## config.mk

```make
export PLATFORM = ihp-sg13g2
export DESIGN_NAME = piso_serializer
export DESIGN_NICKNAME = d
export VERILOG_FILES = /design/src/rtl/piso_serializer.sv
export SDC_FILE = /design/constraint.sdc
export NUM_CORES = 1
export LEC_CHECK = 0
export ABC_AREA = 1
export BUFFER_PORTS_ARGS = -buffer_cell sg13g2_buf_1
export CELL_PAD_IN_SITES_DETAIL_PLACEMENT = 1
export CELL_PAD_IN_SITES_GLOBAL_PLACEMENT = 1
export CORE_AREA = 22 22 85 88
export DETAILED_ROUTE_END_ITERATION = 12
export DIE_AREA = 0 0 107 110
export PLACE_DENSITY = 0.79
export REMOVE_ABC_BUFFERS = 1
export SLEW_MARGIN = 5
export SYNTH_ARGS = -nofsm -noshare
export SYNTH_HDL_FRONTEND = slang
export SYNTH_SLANG_ARGS = --single-unit
```

## constraint.sdc

```tcl
create_clock -name clk -period 2.1 [get_ports clk]
set_input_delay 0.21 -clock clk [delete_from_list [all_inputs] [get_ports clk]]
set_output_delay 0.21 -clock clk [all_outputs]
set_load 0.01 [all_outputs]
```

## src/rtl/piso_serializer.sv

```systemverilog
// ============================================================================
// piso_serializer
// ----------------------------------------------------------------------------
// Parallel-in / serial-out transmitter. Accepts a WIDTH-bit word on a
// valid/ready handshake and shifts it out MSB first, one bit per clock.
// A new word may be accepted on the final bit of the current one, giving
// gap-free back-to-back streaming.
//
// Optional build macro: PISO_PARITY_EN
//   When defined, one even-parity bit (XOR of the accepted word) follows the
//   last data bit; done and the back-to-back accept window move onto that
//   parity cycle. The port list is identical in both builds.
//
// Parameters:
//   WIDTH  data word width in bits (2..32)
//
// Ports:
//   clk         rising-edge clock
//   rst         asynchronous, active-high reset
//   din         parallel word to transmit
//   load_valid  din is valid this cycle
//   load_ready  block can accept a word this cycle
//   sout        serial data bit
//   sout_valid  sout carries a data (or parity) bit this cycle
//   busy        transfer in progress
//   done        one-cycle pulse on the final bit of a word
// ============================================================================
module piso_serializer #(
    parameter int WIDTH = 8
) (
    input  logic             clk,
    input  logic             rst,
    input  logic [WIDTH-1:0] din,
    input  logic             load_valid,
    output logic             load_ready,
    output logic             sout,
    output logic             sout_valid,
    output logic             busy,
    output logic             done
);

    // Bit-counter width, derived from WIDTH.
    localparam int CNT_W = $clog2(WIDTH + 1);

    typedef enum logic [1:0] {
        ST_IDLE   = 2'd0,
`ifdef PISO_PARITY_EN
        ST_PARITY = 2'd2,
`endif
        ST_SHIFT  = 2'd1
    } state_t;

`ifdef PISO_PARITY_EN
    // Even parity of a data word.
    function automatic logic even_parity(input logic [WIDTH-1:0] word);
        return ^word;
    endfunction
`endif

    state_t             state_r;
    logic [WIDTH-1:0]   shreg_r;
    logic [CNT_W-1:0]   cnt_r;

    state_t             state_s;
    logic [WIDTH-1:0]   shreg_s;
    logic [CNT_W-1:0]   cnt_s;
    logic               accept_s;

    logic               sout_s;
    logic               sout_valid_s;
    logic               busy_s;
    logic               done_s;
    logic               load_ready_s;

`ifdef PISO_PARITY_EN
    logic               parity_r;
    logic               parity_s;
`endif

    // A word is taken only when the registered ready is high.
    assign accept_s = load_valid && load_ready;

    // Next-state computation: state, shift register, counter (and parity).
    always_comb begin
        state_s = state_r;
        shreg_s = shreg_r;
        cnt_s   = cnt_r;
`ifdef PISO_PARITY_EN
        parity_s = parity_r;
`endif
        case (state_r)
            ST_IDLE: begin
                if (accept_s) begin
                    state_s = ST_SHIFT;
                    shreg_s = din;
                    cnt_s   = CNT_W'(WIDTH - 1);
`ifdef PISO_PARITY_EN
                    parity_s = even_parity(din);
`endif
                end else begin
                    state_s = ST_IDLE;
                end
            end
            ST_SHIFT: begin
                if (cnt_r != {CNT_W{1'b0}}) begin
                    shreg_s = {shreg_r[WIDTH-2:0], 1'b0};
                    cnt_s   = cnt_r - CNT_W'(1);
                end else begin
`ifdef PISO_PARITY_EN
                    // Data exhausted: one parity cycle follows.
                    state_s = ST_PARITY;
                    shreg_s = {shreg_r[WIDTH-2:0], 1'b0};
`else
                    // Last bit: reload for gap-free streaming, else go idle.
                    if (accept_s) begin
                        state_s = ST_SHIFT;
                        shreg_s = din;
                        cnt_s   = CNT_W'(WIDTH - 1);
                    end else begin
                        state_s = ST_IDLE;
                        shreg_s = {shreg_r[WIDTH-2:0], 1'b0};
                    end
`endif
                end
            end
`ifdef PISO_PARITY_EN
            ST_PARITY: begin
                if (accept_s) begin
                    state_s  = ST_SHIFT;
                    shreg_s  = din;
                    cnt_s    = CNT_W'(WIDTH - 1);
                    parity_s = even_parity(din);
                end else begin
                    state_s = ST_IDLE;
                end
            end
`endif
            default: begin
                state_s = ST_IDLE;
                shreg_s = {WIDTH{1'b0}};
                cnt_s   = {CNT_W{1'b0}};
            end
        endcase
    end

    // Output values for the upcoming cycle, derived from the next state so
    // the outputs can be registered without a cycle of lag.
    always_comb begin
        sout_s       = 1'b0;
        sout_valid_s = 1'b0;
        busy_s       = 1'b0;
        done_s       = 1'b0;
        load_ready_s = 1'b0;
        case (state_s)
            ST_IDLE: begin
                load_ready_s = 1'b1;
            end
            ST_SHIFT: begin
                sout_s       = shreg_s[WIDTH-1];
                sout_valid_s = 1'b1;
                busy_s       = 1'b1;
`ifdef PISO_PARITY_EN
                done_s       = 1'b0;
                load_ready_s = 1'b0;
`else
                done_s       = (cnt_s == {CNT_W{1'b0}});
                load_ready_s = (cnt_s == {CNT_W{1'b0}});
`endif
            end
`ifdef PISO_PARITY_EN
            ST_PARITY: begin
                sout_s       = parity_s;
                sout_valid_s = 1'b1;
                busy_s       = 1'b1;
                done_s       = 1'b1;
                load_ready_s = 1'b1;
            end
`endif
            default: begin
                load_ready_s = 1'b0;
            end
        endcase
    end

    // FSM state, datapath and registered outputs.
    always_ff @(posedge clk or posedge rst) begin
        if (rst) begin
            state_r    <= ST_IDLE;
            shreg_r    <= {WIDTH{1'b0}};
            cnt_r      <= {CNT_W{1'b0}};
`ifdef PISO_PARITY_EN
            parity_r   <= 1'b0;
`endif
            sout       <= 1'b0;
            sout_valid <= 1'b0;
            busy       <= 1'b0;
            done       <= 1'b0;
            load_ready <= 1'b0;
        end else begin
            state_r    <= state_s;
            shreg_r    <= shreg_s;
            cnt_r      <= cnt_s;
`ifdef PISO_PARITY_EN
            parity_r   <= parity_s;
`endif
            sout       <= sout_s;
            sout_valid <= sout_valid_s;
            busy       <= busy_s;
            done       <= done_s;
            load_ready <= load_ready_s;
        end
    end

endmodule

```

==> flow_metrics.env, run 1 <==
export IMPL_finalSetupViolCount=0
export IMPL_cts_tree="done"
export IMPL_path_clk_slew_ps=50
export IMPL_r2r_start="cnt_r[0]"
export IMPL_synth_top_area_share_pct=58.0
export IMPL_start_util_pct=33.5
export IMPL_drv_fanout=0
export IMPL_final_hold_violation_count=0
export IMPL_syn_avg_cell_area_um2=16.3
export IMPL_cts_max_path_buffers=2
export IMPL_first_pass_iters=4
export IMPL_synth_area_um2=1350
export IMPL_cts_resized=0
export IMPL_cp_max_fo=7
export IMPL_synth_most_common_cell="nand2_1"
export IMPL_ios=16
export IMPL_power_density_nw_per_um2=703
export IMPL_synth_mux_area_share_pct=0
export IMPL_yosys_warnings=1
export IMPL_metal3WireLength_um=1100
export IMPL_drv_cap=0
export IMPL_clock_latency_ps=180
export IMPL_grt_max_degree=9
export IMPL_cts_buffers=5
export IMPL_cts_hold_buf=0
export IMPL_drc_errors=0
export IMPL_reg2reg_slack_ps=1080
export IMPL_port_buffers=15
export IMPL_dieHeight_um=110
export IMPL_post_route_min_period_ps=1020
export IMPL_endpoint="shreg_r[1]"
export IMPL_clock_sinks=16
export IMPL_wl_metal2_um=1370
export IMPL_synthToLayoutAreaGrowth_pct=11.9
export IMPL_postCtsSetupRepairBufs=0
export IMPL_rsz0062_at_grt="no"
export IMPL_max_freq_mhz=979
export IMPL_endpoint_kind="register"
export IMPL_yosys_top_cells_count="nand2_1, dfrbpq_1, inv_1, nand3_1"
export IMPL_n_tap_cell=0
export IMPL_synth_compound_area_share_pct=9.38
export IMPL_path_cells="nor2_2 -> nand3_1 -> nor2_1 -> nor2_2 -> a22oi_1 -> nand2_1"
export IMPL_fp_row_count=17
export IMPL_num_nets_final=117
export IMPL_antenna_found_initial=0
export IMPL_num_vias=560
export IMPL_routed_wl_um=2510
export IMPL_syn_inst=83
export IMPL_crit_slowest_cell="dfrbpq_1"
export IMPL_place_congestion=0.492
export IMPL_critPathMaxStageDelay_ps=230
export IMPL_ant_nets=0
export IMPL_slew_headroom_pct=90.5
export IMPL_synth_top_cell_by_area="dfrbpq_1"
export IMPL_htreeDepth=2
export IMPL_synth_area_leaders="dfrbpq_1, nand2_1, inv_1"
export IMPL_p_leak_uw=0.151
export IMPL_drive_gt1_share_pct=14.4
export IMPL_core_um2=4040
export IMPL_die_area_um2=11800
export IMPL_via_per_inst=5.38
export IMPL_status="complete, no violations"
export IMPL_dieWidth_um=107
export IMPL_tightest_slew_ps=238
export IMPL_clock_skew_ps=3.95
export IMPL_slew_viol_final=0
export IMPL_final_util_pct=37.4
export IMPL_cp_arrival_ps=1090
export IMPL_synth_simple_area_share_pct=24.7
export IMPL_grt_usage_pct=3.30
export IMPL_dp_hpwl_um=2010
export IMPL_synth_comb_area_leader="simple AND/OR/NAND/NOR gates"
export IMPL_grt_overflow_total=0
export IMPL_power_uw=1060
export IMPL_r2r_end="shreg_r[1]"
export IMPL_grt_pass1_wl_um=4020
export IMPL_critPathLaunchType="register"
export IMPL_r2r_cells=6
export IMPL_dr_wl_metal4_um=30
export IMPL_critical_path_startpoint="cnt_r[0]"
export IMPL_grt_pass1_vias=659
export IMPL_tns_ps=0
export IMPL_antenna_cells=0
export IMPL_finalCritPeriodShare_pct=48.7
export IMPL_synth_top_flop_cell="dfrbpq_1"
export IMPL_ys_ff_latch=16
export IMPL_criticalPathCategory="register to register"
export IMPL_critPathRequiredTime_ps=2170
export IMPL_hp_class="primary input to register"
export IMPL_synth_xor_area_share_pct=2.15
export IMPL_path_common_cell="nor2_2"
export IMPL_cts_root_buffer="buf_2"
export IMPL_drtIter0Drc=21
export IMPL_routedWlPerCell_um=24.1
export IMPL_seq_area_frac_synth_pct=58.0
export IMPL_synth_cell_types=18
export IMPL_ir_drop_v=0.00636
sequential cells by signal, summed over array words and instances, names as in the netlist:
| name | flops |
|---|---|
| shreg_r | 8 |
| cnt_r | 4 |
| done | 1 |
| load_ready | 1 |
| sout | 1 |
| state_r | 1 |
cells by family (layout without fill, tap and decap cells):
| kind of cell | after synthesis | after routing |
|---|---|---|
| simple gates | 40 | 40 |
| flops | 16 | 16 |
| buf+inv | 13 | 34 |
| compound gates | 12 | 12 |
| xor+xnor | 2 | 2 |
metal layers:
layer	vias up	part of all wire (%)	GRT usage, %
Metal3	5	44	5.13
Metal1	321	-	-
Metal5	-	0	0
Metal4	0	1.2	0
Metal2	234	55	8.42
how the worst min path moves through the flow:
stage,from,end,slack (ps),depth (start not counted)
after floorplan,cnt_r[3],cnt_r[3],260,2
after global placement,shreg_r[0],shreg_r[0],280,2
after detailed placement,shreg_r[5],shreg_r[5],290,2
after CTS,din[0],shreg_r[0],200,3
after global routing,din[0],shreg_r[0],190,3
final,din[0],shreg_r[0],210,3
power breakdown:
group          internal [uW]  switching, uW
sequential               579           53.1
combinational            123            198
clock                   47.0           63.3
total                    750            314
per-stage QoR:
step | cells | hold slack (ps) | instance area, um2 | worst slack [ps]
after floorplan | 82 | 263 | 1340 | 1210
after global placement | 99 | 283 | 1470 | 1110
after detailed placement | 99 | 293 | 1470 | 1060
after CTS | 104 | 202 | 1510 | 1060
after global routing | 104 | 189 | 1510 | 957
final | 104 | 207 | 1510 | 1080
worst max-delay path: cells and delay by family (launching register included):
family | cells | cell delay, ps
DFF | 1 | 230
and+or+nand+nor | 5 | 580
AOI/OAI and AO/OA | 1 | 90
layout make-up:
class                   count  area, um2
fillers                   308       2530
flip-flops and latches     16        784
multi-input cells          54        490
repair buffers             17        123
inverters                  12       70.8
clock buffers               5       45.4
layout by cell type (no fill, tap or decap), drive strengths merged:
| master | count |
|---|---|
| a21o | 1 |
| a21oi | 2 |
| a22oi | 5 |
| buf | 22 |
| dfrbpq | 16 |
| inv | 12 |
| nand2 | 27 |
| nand3 | 6 |
| nor2 | 5 |
| nor2b | 1 |
| nor3 | 1 |
| o21ai | 4 |
| xnor2 | 1 |
| xor2 | 1 |
Power figures use the tool's default switching activity.
==> run 2: changes to the inputs <==
- clock period: 2.1 -> 1 ns (I/O delays scaled with it)
==> flow_metrics.env, run 2 (synthesis gave the netlist of run 1 again) <==
export IMPL_cts_root_buffer="buf_2"
export IMPL_power_uw=2400
export IMPL_max_freq_mhz=1040
export IMPL_routedWlPerCell_um=24.5
export IMPL_tightest_slew_ps=237
export IMPL_metal3WireLength_um=1150
export IMPL_drc_errors=0
export IMPL_start_util_pct=33.5
export IMPL_critPathMaxStageDelay_ps=210
export IMPL_hp_class="primary input to register"
export IMPL_ir_drop_v=0.0122
export IMPL_via_per_inst=5.44
export IMPL_whs_endpoint="shreg_r[0]"
export IMPL_fp_row_count=17
export IMPL_finalCritPeriodShare_pct=96.5
export IMPL_num_nets_final=127
export IMPL_grt_pass1_wl_um=4290
export IMPL_critPathRequiredTime_ps=1070
export IMPL_port_buffers=15
export IMPL_regMostFlops="shreg_r"
export IMPL_core_um2=4040
export IMPL_slew_headroom_pct=90.5
export IMPL_crit_slowest_cell="dfrbpq_2"
export IMPL_clock_sinks=16
export IMPL_grt_pass1_vias=675
export IMPL_wl_metal2_um=1610
export IMPL_ios=16
export IMPL_drv_cap=0
export IMPL_drtIter0Drc=70
export IMPL_slew_viol_final=0
export IMPL_endpoint_kind="register"
export IMPL_path_clk_slew_ps=50
export IMPL_dieWidth_um=107
export IMPL_grt_max_degree=9
export IMPL_finalSetupViolCount=0
export IMPL_power_density_nw_per_um2=1480
export IMPL_htreeDepth=2
export IMPL_n_tap_cell=0
export IMPL_antenna_cells=0
export IMPL_drv_fanout=0
export IMPL_routed_wl_um=2800
export IMPL_grt_overflow_total=0
export IMPL_drive_gt1_share_pct=22.8
export IMPL_critPathLaunchType="register"
export IMPL_cts_buffers=5
export IMPL_r2r_end="load_ready"
export IMPL_clock_latency_ps=190
export IMPL_reg2reg_slack_ps=40
export IMPL_hold_ws_ps=88.7
export IMPL_cp_max_fo=4
export IMPL_die_area_um2=11800
export IMPL_criticalPathCategory="register to register"
export IMPL_largest_registers="shreg_r x8, cnt_r x4"
export IMPL_dieHeight_um=110
export IMPL_antenna_found_initial=0
export IMPL_r2r_cells=9
export IMPL_grt_usage_pct=3.59
export IMPL_status="complete, no violations"
export IMPL_path_cells="inv_2 -> nand3_1 -> buf_4 -> nand2_2 -> nand2_2 -> nand3_1 -> nor2_2 -> nand2_2 -> nand2_2"
export IMPL_final_hold_violation_count=0
export IMPL_place_congestion=0.491
export IMPL_first_pass_iters=3
export IMPL_layout_cells_most_common_list="buf_1, nand2_1, dfrbpq_1"
export IMPL_synthToLayoutAreaGrowth_pct=19.6
export IMPL_path_common_cell="nand2_2"
export IMPL_post_route_min_period_ps=965
export IMPL_final_util_pct=40.0
export IMPL_num_vias=620
export IMPL_cp_arrival_ps=1040
export IMPL_ant_nets=0
export IMPL_dp_hpwl_um=2020
export IMPL_cts_tree="done"
export IMPL_final_common_cell="buf_1"
export IMPL_hold_start="din[0]"
export IMPL_dr_wl_metal4_um=30
export IMPL_whs_path_depth=3
export IMPL_largest_reg_flops=8
export IMPL_r2r_start="cnt_r[2]"
export IMPL_clock_skew_ps=4.31
export IMPL_cts_max_path_buffers=2
export IMPL_p_leak_uw=0.146
## run 2: power breakdown
group | internal [uW] | total, uW | switching [uW]
clock | 98.7 | 239 | 141
sequential | 1230 | 1320 | 89.0
combinational | 334 | 835 | 501
total | 1660 | 2400 | 731
## run 2: cell type report
type | instances | area, um2
fillers | 308 | 2420
flip-flops and latches | 16 | 793
multi-input cells | 54 | 490
repair buffers | 27 | 210
inverters | 12 | 78.0
clock buffers | 5 | 45.4
## run 2: how the worst max path moves through the flow
stage                     depth (start not counted)  slack [ps]          to       start
after floorplan                                   8         110  load_ready  state_r[0]
after global placement                            8          60  load_ready    cnt_r[1]
after detailed placement                          6          -5  shreg_r[5]    cnt_r[1]
after CTS                                         9         0.6        done    cnt_r[2]
after global routing                              9         -50  load_ready    cnt_r[2]
final                                             9          40  load_ready    cnt_r[2]
## run 2: timing repair
item | in CTS | in global routing
gates resized for setup | 2 | 7
cloned | 0 | 0
setup buffers | 3 | 6
hold buffers | 0 | 0
pin swaps | 1 | 4
setup endpoints to repair | 8 | 10
## run 2: worst max-delay path: cells and delay by family, from the launching register on
kind / cells / cell delay, ps
and+or+nand+nor: 7 / 500
DFF: 1 / 210
buffers and inverters: 2 / 140
## run 2: through the flow
step	area [um2]	TNS, ps	std cells	setup slack, ps
floorplan	1340	0	82	109
global placement	1480	0	101	63.7
detailed placement	1480	-9.52	101	-4.58
CTS	1560	0	109	0.588
global route	1620	-189	114	-48.6
finish	1620	0	114	35.2
## run 2: routing by layer
layer / track usage, % / part of all wire, % / up-vias
Metal5: 0 / 0 / -
Metal4: 0 / 1.1 / 0
Metal3: 5.48 / 41 / 7
Metal2: 9.31 / 58 / 272
Metal1: - / - / 341
==> run 3: changes to the inputs <==
- BUFFER_PORTS_ARGS: -buffer_cell sg13g2_buf_1 -> -buffer_cell sg13g2_buf_2
==> flow_metrics.env, run 3 (synthesis gave the netlist of run 1 again) <==
export IMPL_place_congestion=0.492
export IMPL_antenna_found_initial=0
export IMPL_finalCritPeriodShare_pct=102
export IMPL_critPathMaxStageDelay_ps=210
export IMPL_grt_max_degree=9
export IMPL_grt_pass1_wl_um=3870
export IMPL_slew_viol_final=0
export IMPL_tns_ps=-15.2
export IMPL_cp_max_fo=7
export IMPL_drtIter0Drc=55
export IMPL_largest_registers="shreg_r x8, cnt_r x4"
export IMPL_hold_ws_ps=93.4
export IMPL_critPathLaunchType="register"
export IMPL_drv_fanout=0
export IMPL_num_nets_final=126
export IMPL_clock_latency_ps=180
export IMPL_status="finished with violations"
export IMPL_p_switching_uw=711
export IMPL_htreeDepth=2
export IMPL_switching_share_pct=29.9
export IMPL_grt_usage_pct=3.23
export IMPL_slew_headroom_pct=90.3
export IMPL_violations="negative setup slack"
export IMPL_drv_cap=0
export IMPL_routed_wl_um=2720
export IMPL_p_leak_uw=0.147
export IMPL_core_um2=4040
export IMPL_post_route_min_period_ps=1020
export IMPL_largest_reg_flops=8
export IMPL_clock_skew_ps=3.35
export IMPL_hp_class="primary input to register"
export IMPL_fp_row_count=17
export IMPL_tightest_slew_ps=243
export IMPL_intPower_uw=1670
export IMPL_start_util_pct=33.5
export IMPL_regMostFlops="shreg_r"
export IMPL_ant_nets=0
export IMPL_cts_tree="done"
export IMPL_layout_cells_most_common_list="nand2_1, buf_2, dfrbpq_1"
export IMPL_drive_gt1_share_pct=32.7
export IMPL_critPathRequiredTime_ps=1070
export IMPL_pwr_share_seq_pct=55.4
export IMPL_cts_buffers=5
export IMPL_ios=16
export IMPL_path_cells="nor2_2 -> nand3_1 -> buf_4 -> nand2_2 -> nand2_2 -> buf_4 -> inv_4 -> a21oi_2 -> a21oi_1"
export IMPL_grt_overflow_total=0
export IMPL_n_tap_cell=0
export IMPL_clock_sinks=16
export IMPL_clkPwrFrac_pct=10.1
export IMPL_criticalPathCategory="register to register"
export IMPL_first_pass_iters=4
export IMPL_synthToLayoutAreaGrowth_pct=20.5
export IMPL_cp_arrival_ps=1080
export IMPL_finalSetupViolCount=1
export IMPL_via_per_inst=5.54
export IMPL_final_util_pct=40.3
export IMPL_port_buffers=15
export IMPL_cts_root_buffer="buf_2"
export IMPL_timing_final_ws_setup_ps=-15.2
export IMPL_final_common_cell="nand2_1"
export IMPL_final_hold_violation_count=0
export IMPL_antenna_cells=0
export IMPL_dp_hpwl_um=2010
export IMPL_n_fill_cell=298
export IMPL_ir_drop_v=0.00621
export IMPL_drc_errors=0
export IMPL_cts_max_path_buffers=2
export IMPL_dieWidth_um=107
export IMPL_comb_power_share_pct=34.5
export IMPL_max_freq_mhz=985
export IMPL_die_area_um2=11800
export IMPL_endpoint_kind="register"
export IMPL_crit_slowest_cell="dfrbpq_2"
export IMPL_routedWlPerCell_um=24.0
export IMPL_grt_pass1_vias=614
export IMPL_power_density_nw_per_um2=1460
export IMPL_path_clk_slew_ps=50
export IMPL_num_vias=626
export IMPL_dieHeight_um=110
==> run 3: changes by cell type in the layout (fill, tap and decap cells not counted) <==
| cell | change |
|---|---|
| buf_1 | -16 |
| buf_2 | +15 |
| dfrbpq_1 | +2 |
| dfrbpq_2 | -2 |
| inv_1 | +2 |
| inv_2 | -2 |
==> run 3: power groups by stage <==
stage | registers [uW] | logic, uW | clock network, uW
2_1_floorplan | 1330 | 495 | 0
3_3_place_gp | 1310 | 725 | 0
3_5_place_dp | 1320 | 746 | 0
4_1_cts | 1310 | 750 | 245
5_1_grt | 1340 | 909 | 273
6_report | 1320 | 822 | 240
==> run 3: routing by layer <==
layer	track usage, %	vias up	share of wire (%)	routed length, um
Metal3	5.19	12	41	1110
Metal2	8.05	278	57	1560
Metal1	-	336	-	-
Metal5	0	-	0	0
Metal4	0	0	1.5	41
==> run 3: what timing repair did <==
item | in CTS | in global routing
hold buffers | 0 | 0
setup buffers | 0 | 7
pin swaps | 0 | 3
resized for setup | 1 | 4
endpoints found under the setup margin | 2 | 10
gates cloned | 0 | 0
==> run 3: final timing paths <==
kind	from	slack (ps)	cells past startpoint	end
max reg2reg	cnt_r[1]	-20	9	sout
min in group asynchronous	rst	140	2	shreg_r[5]
max in group asynchronous	rst	550	3	state_r[0]
min	din[0]	90	3	shreg_r[0]
max	cnt_r[1]	-20	9	sout
min reg2reg	shreg_r[6]	300	2	shreg_r[6]
==> run 3: per-stage QoR <==
stage	worst slack (ps)	std cells	instance area (um2)	total power (uW)
4_1_cts	18.1	107	1560	2310
2_1_floorplan	109	82	1340	1820
6_report	-15.2	113	1630	2380
3_3_place_gp	59.3	102	1520	2040
3_5_place_dp	15.1	102	1520	2070
5_1_grt	-69.2	113	1630	2520
==> run 3: cell type report <==
class / instances / area, um2 / share of cell area [%]
multi-input combinational: 54 / 490 / 30.1
sequential: 16 / 789 / 48.4
inverter: 12 / 74.4 / 4.57
timing repair buffer: 26 / 230 / 14.1
clock buffer: 5 / 45.4 / 2.78
==> run 3: worst max-delay path: cells and delay by family (launching register included) <==
family,cells,cell delay [ps]
compound gates,2,120
buf+inv,3,250
flops,1,210
simple gates,4,320
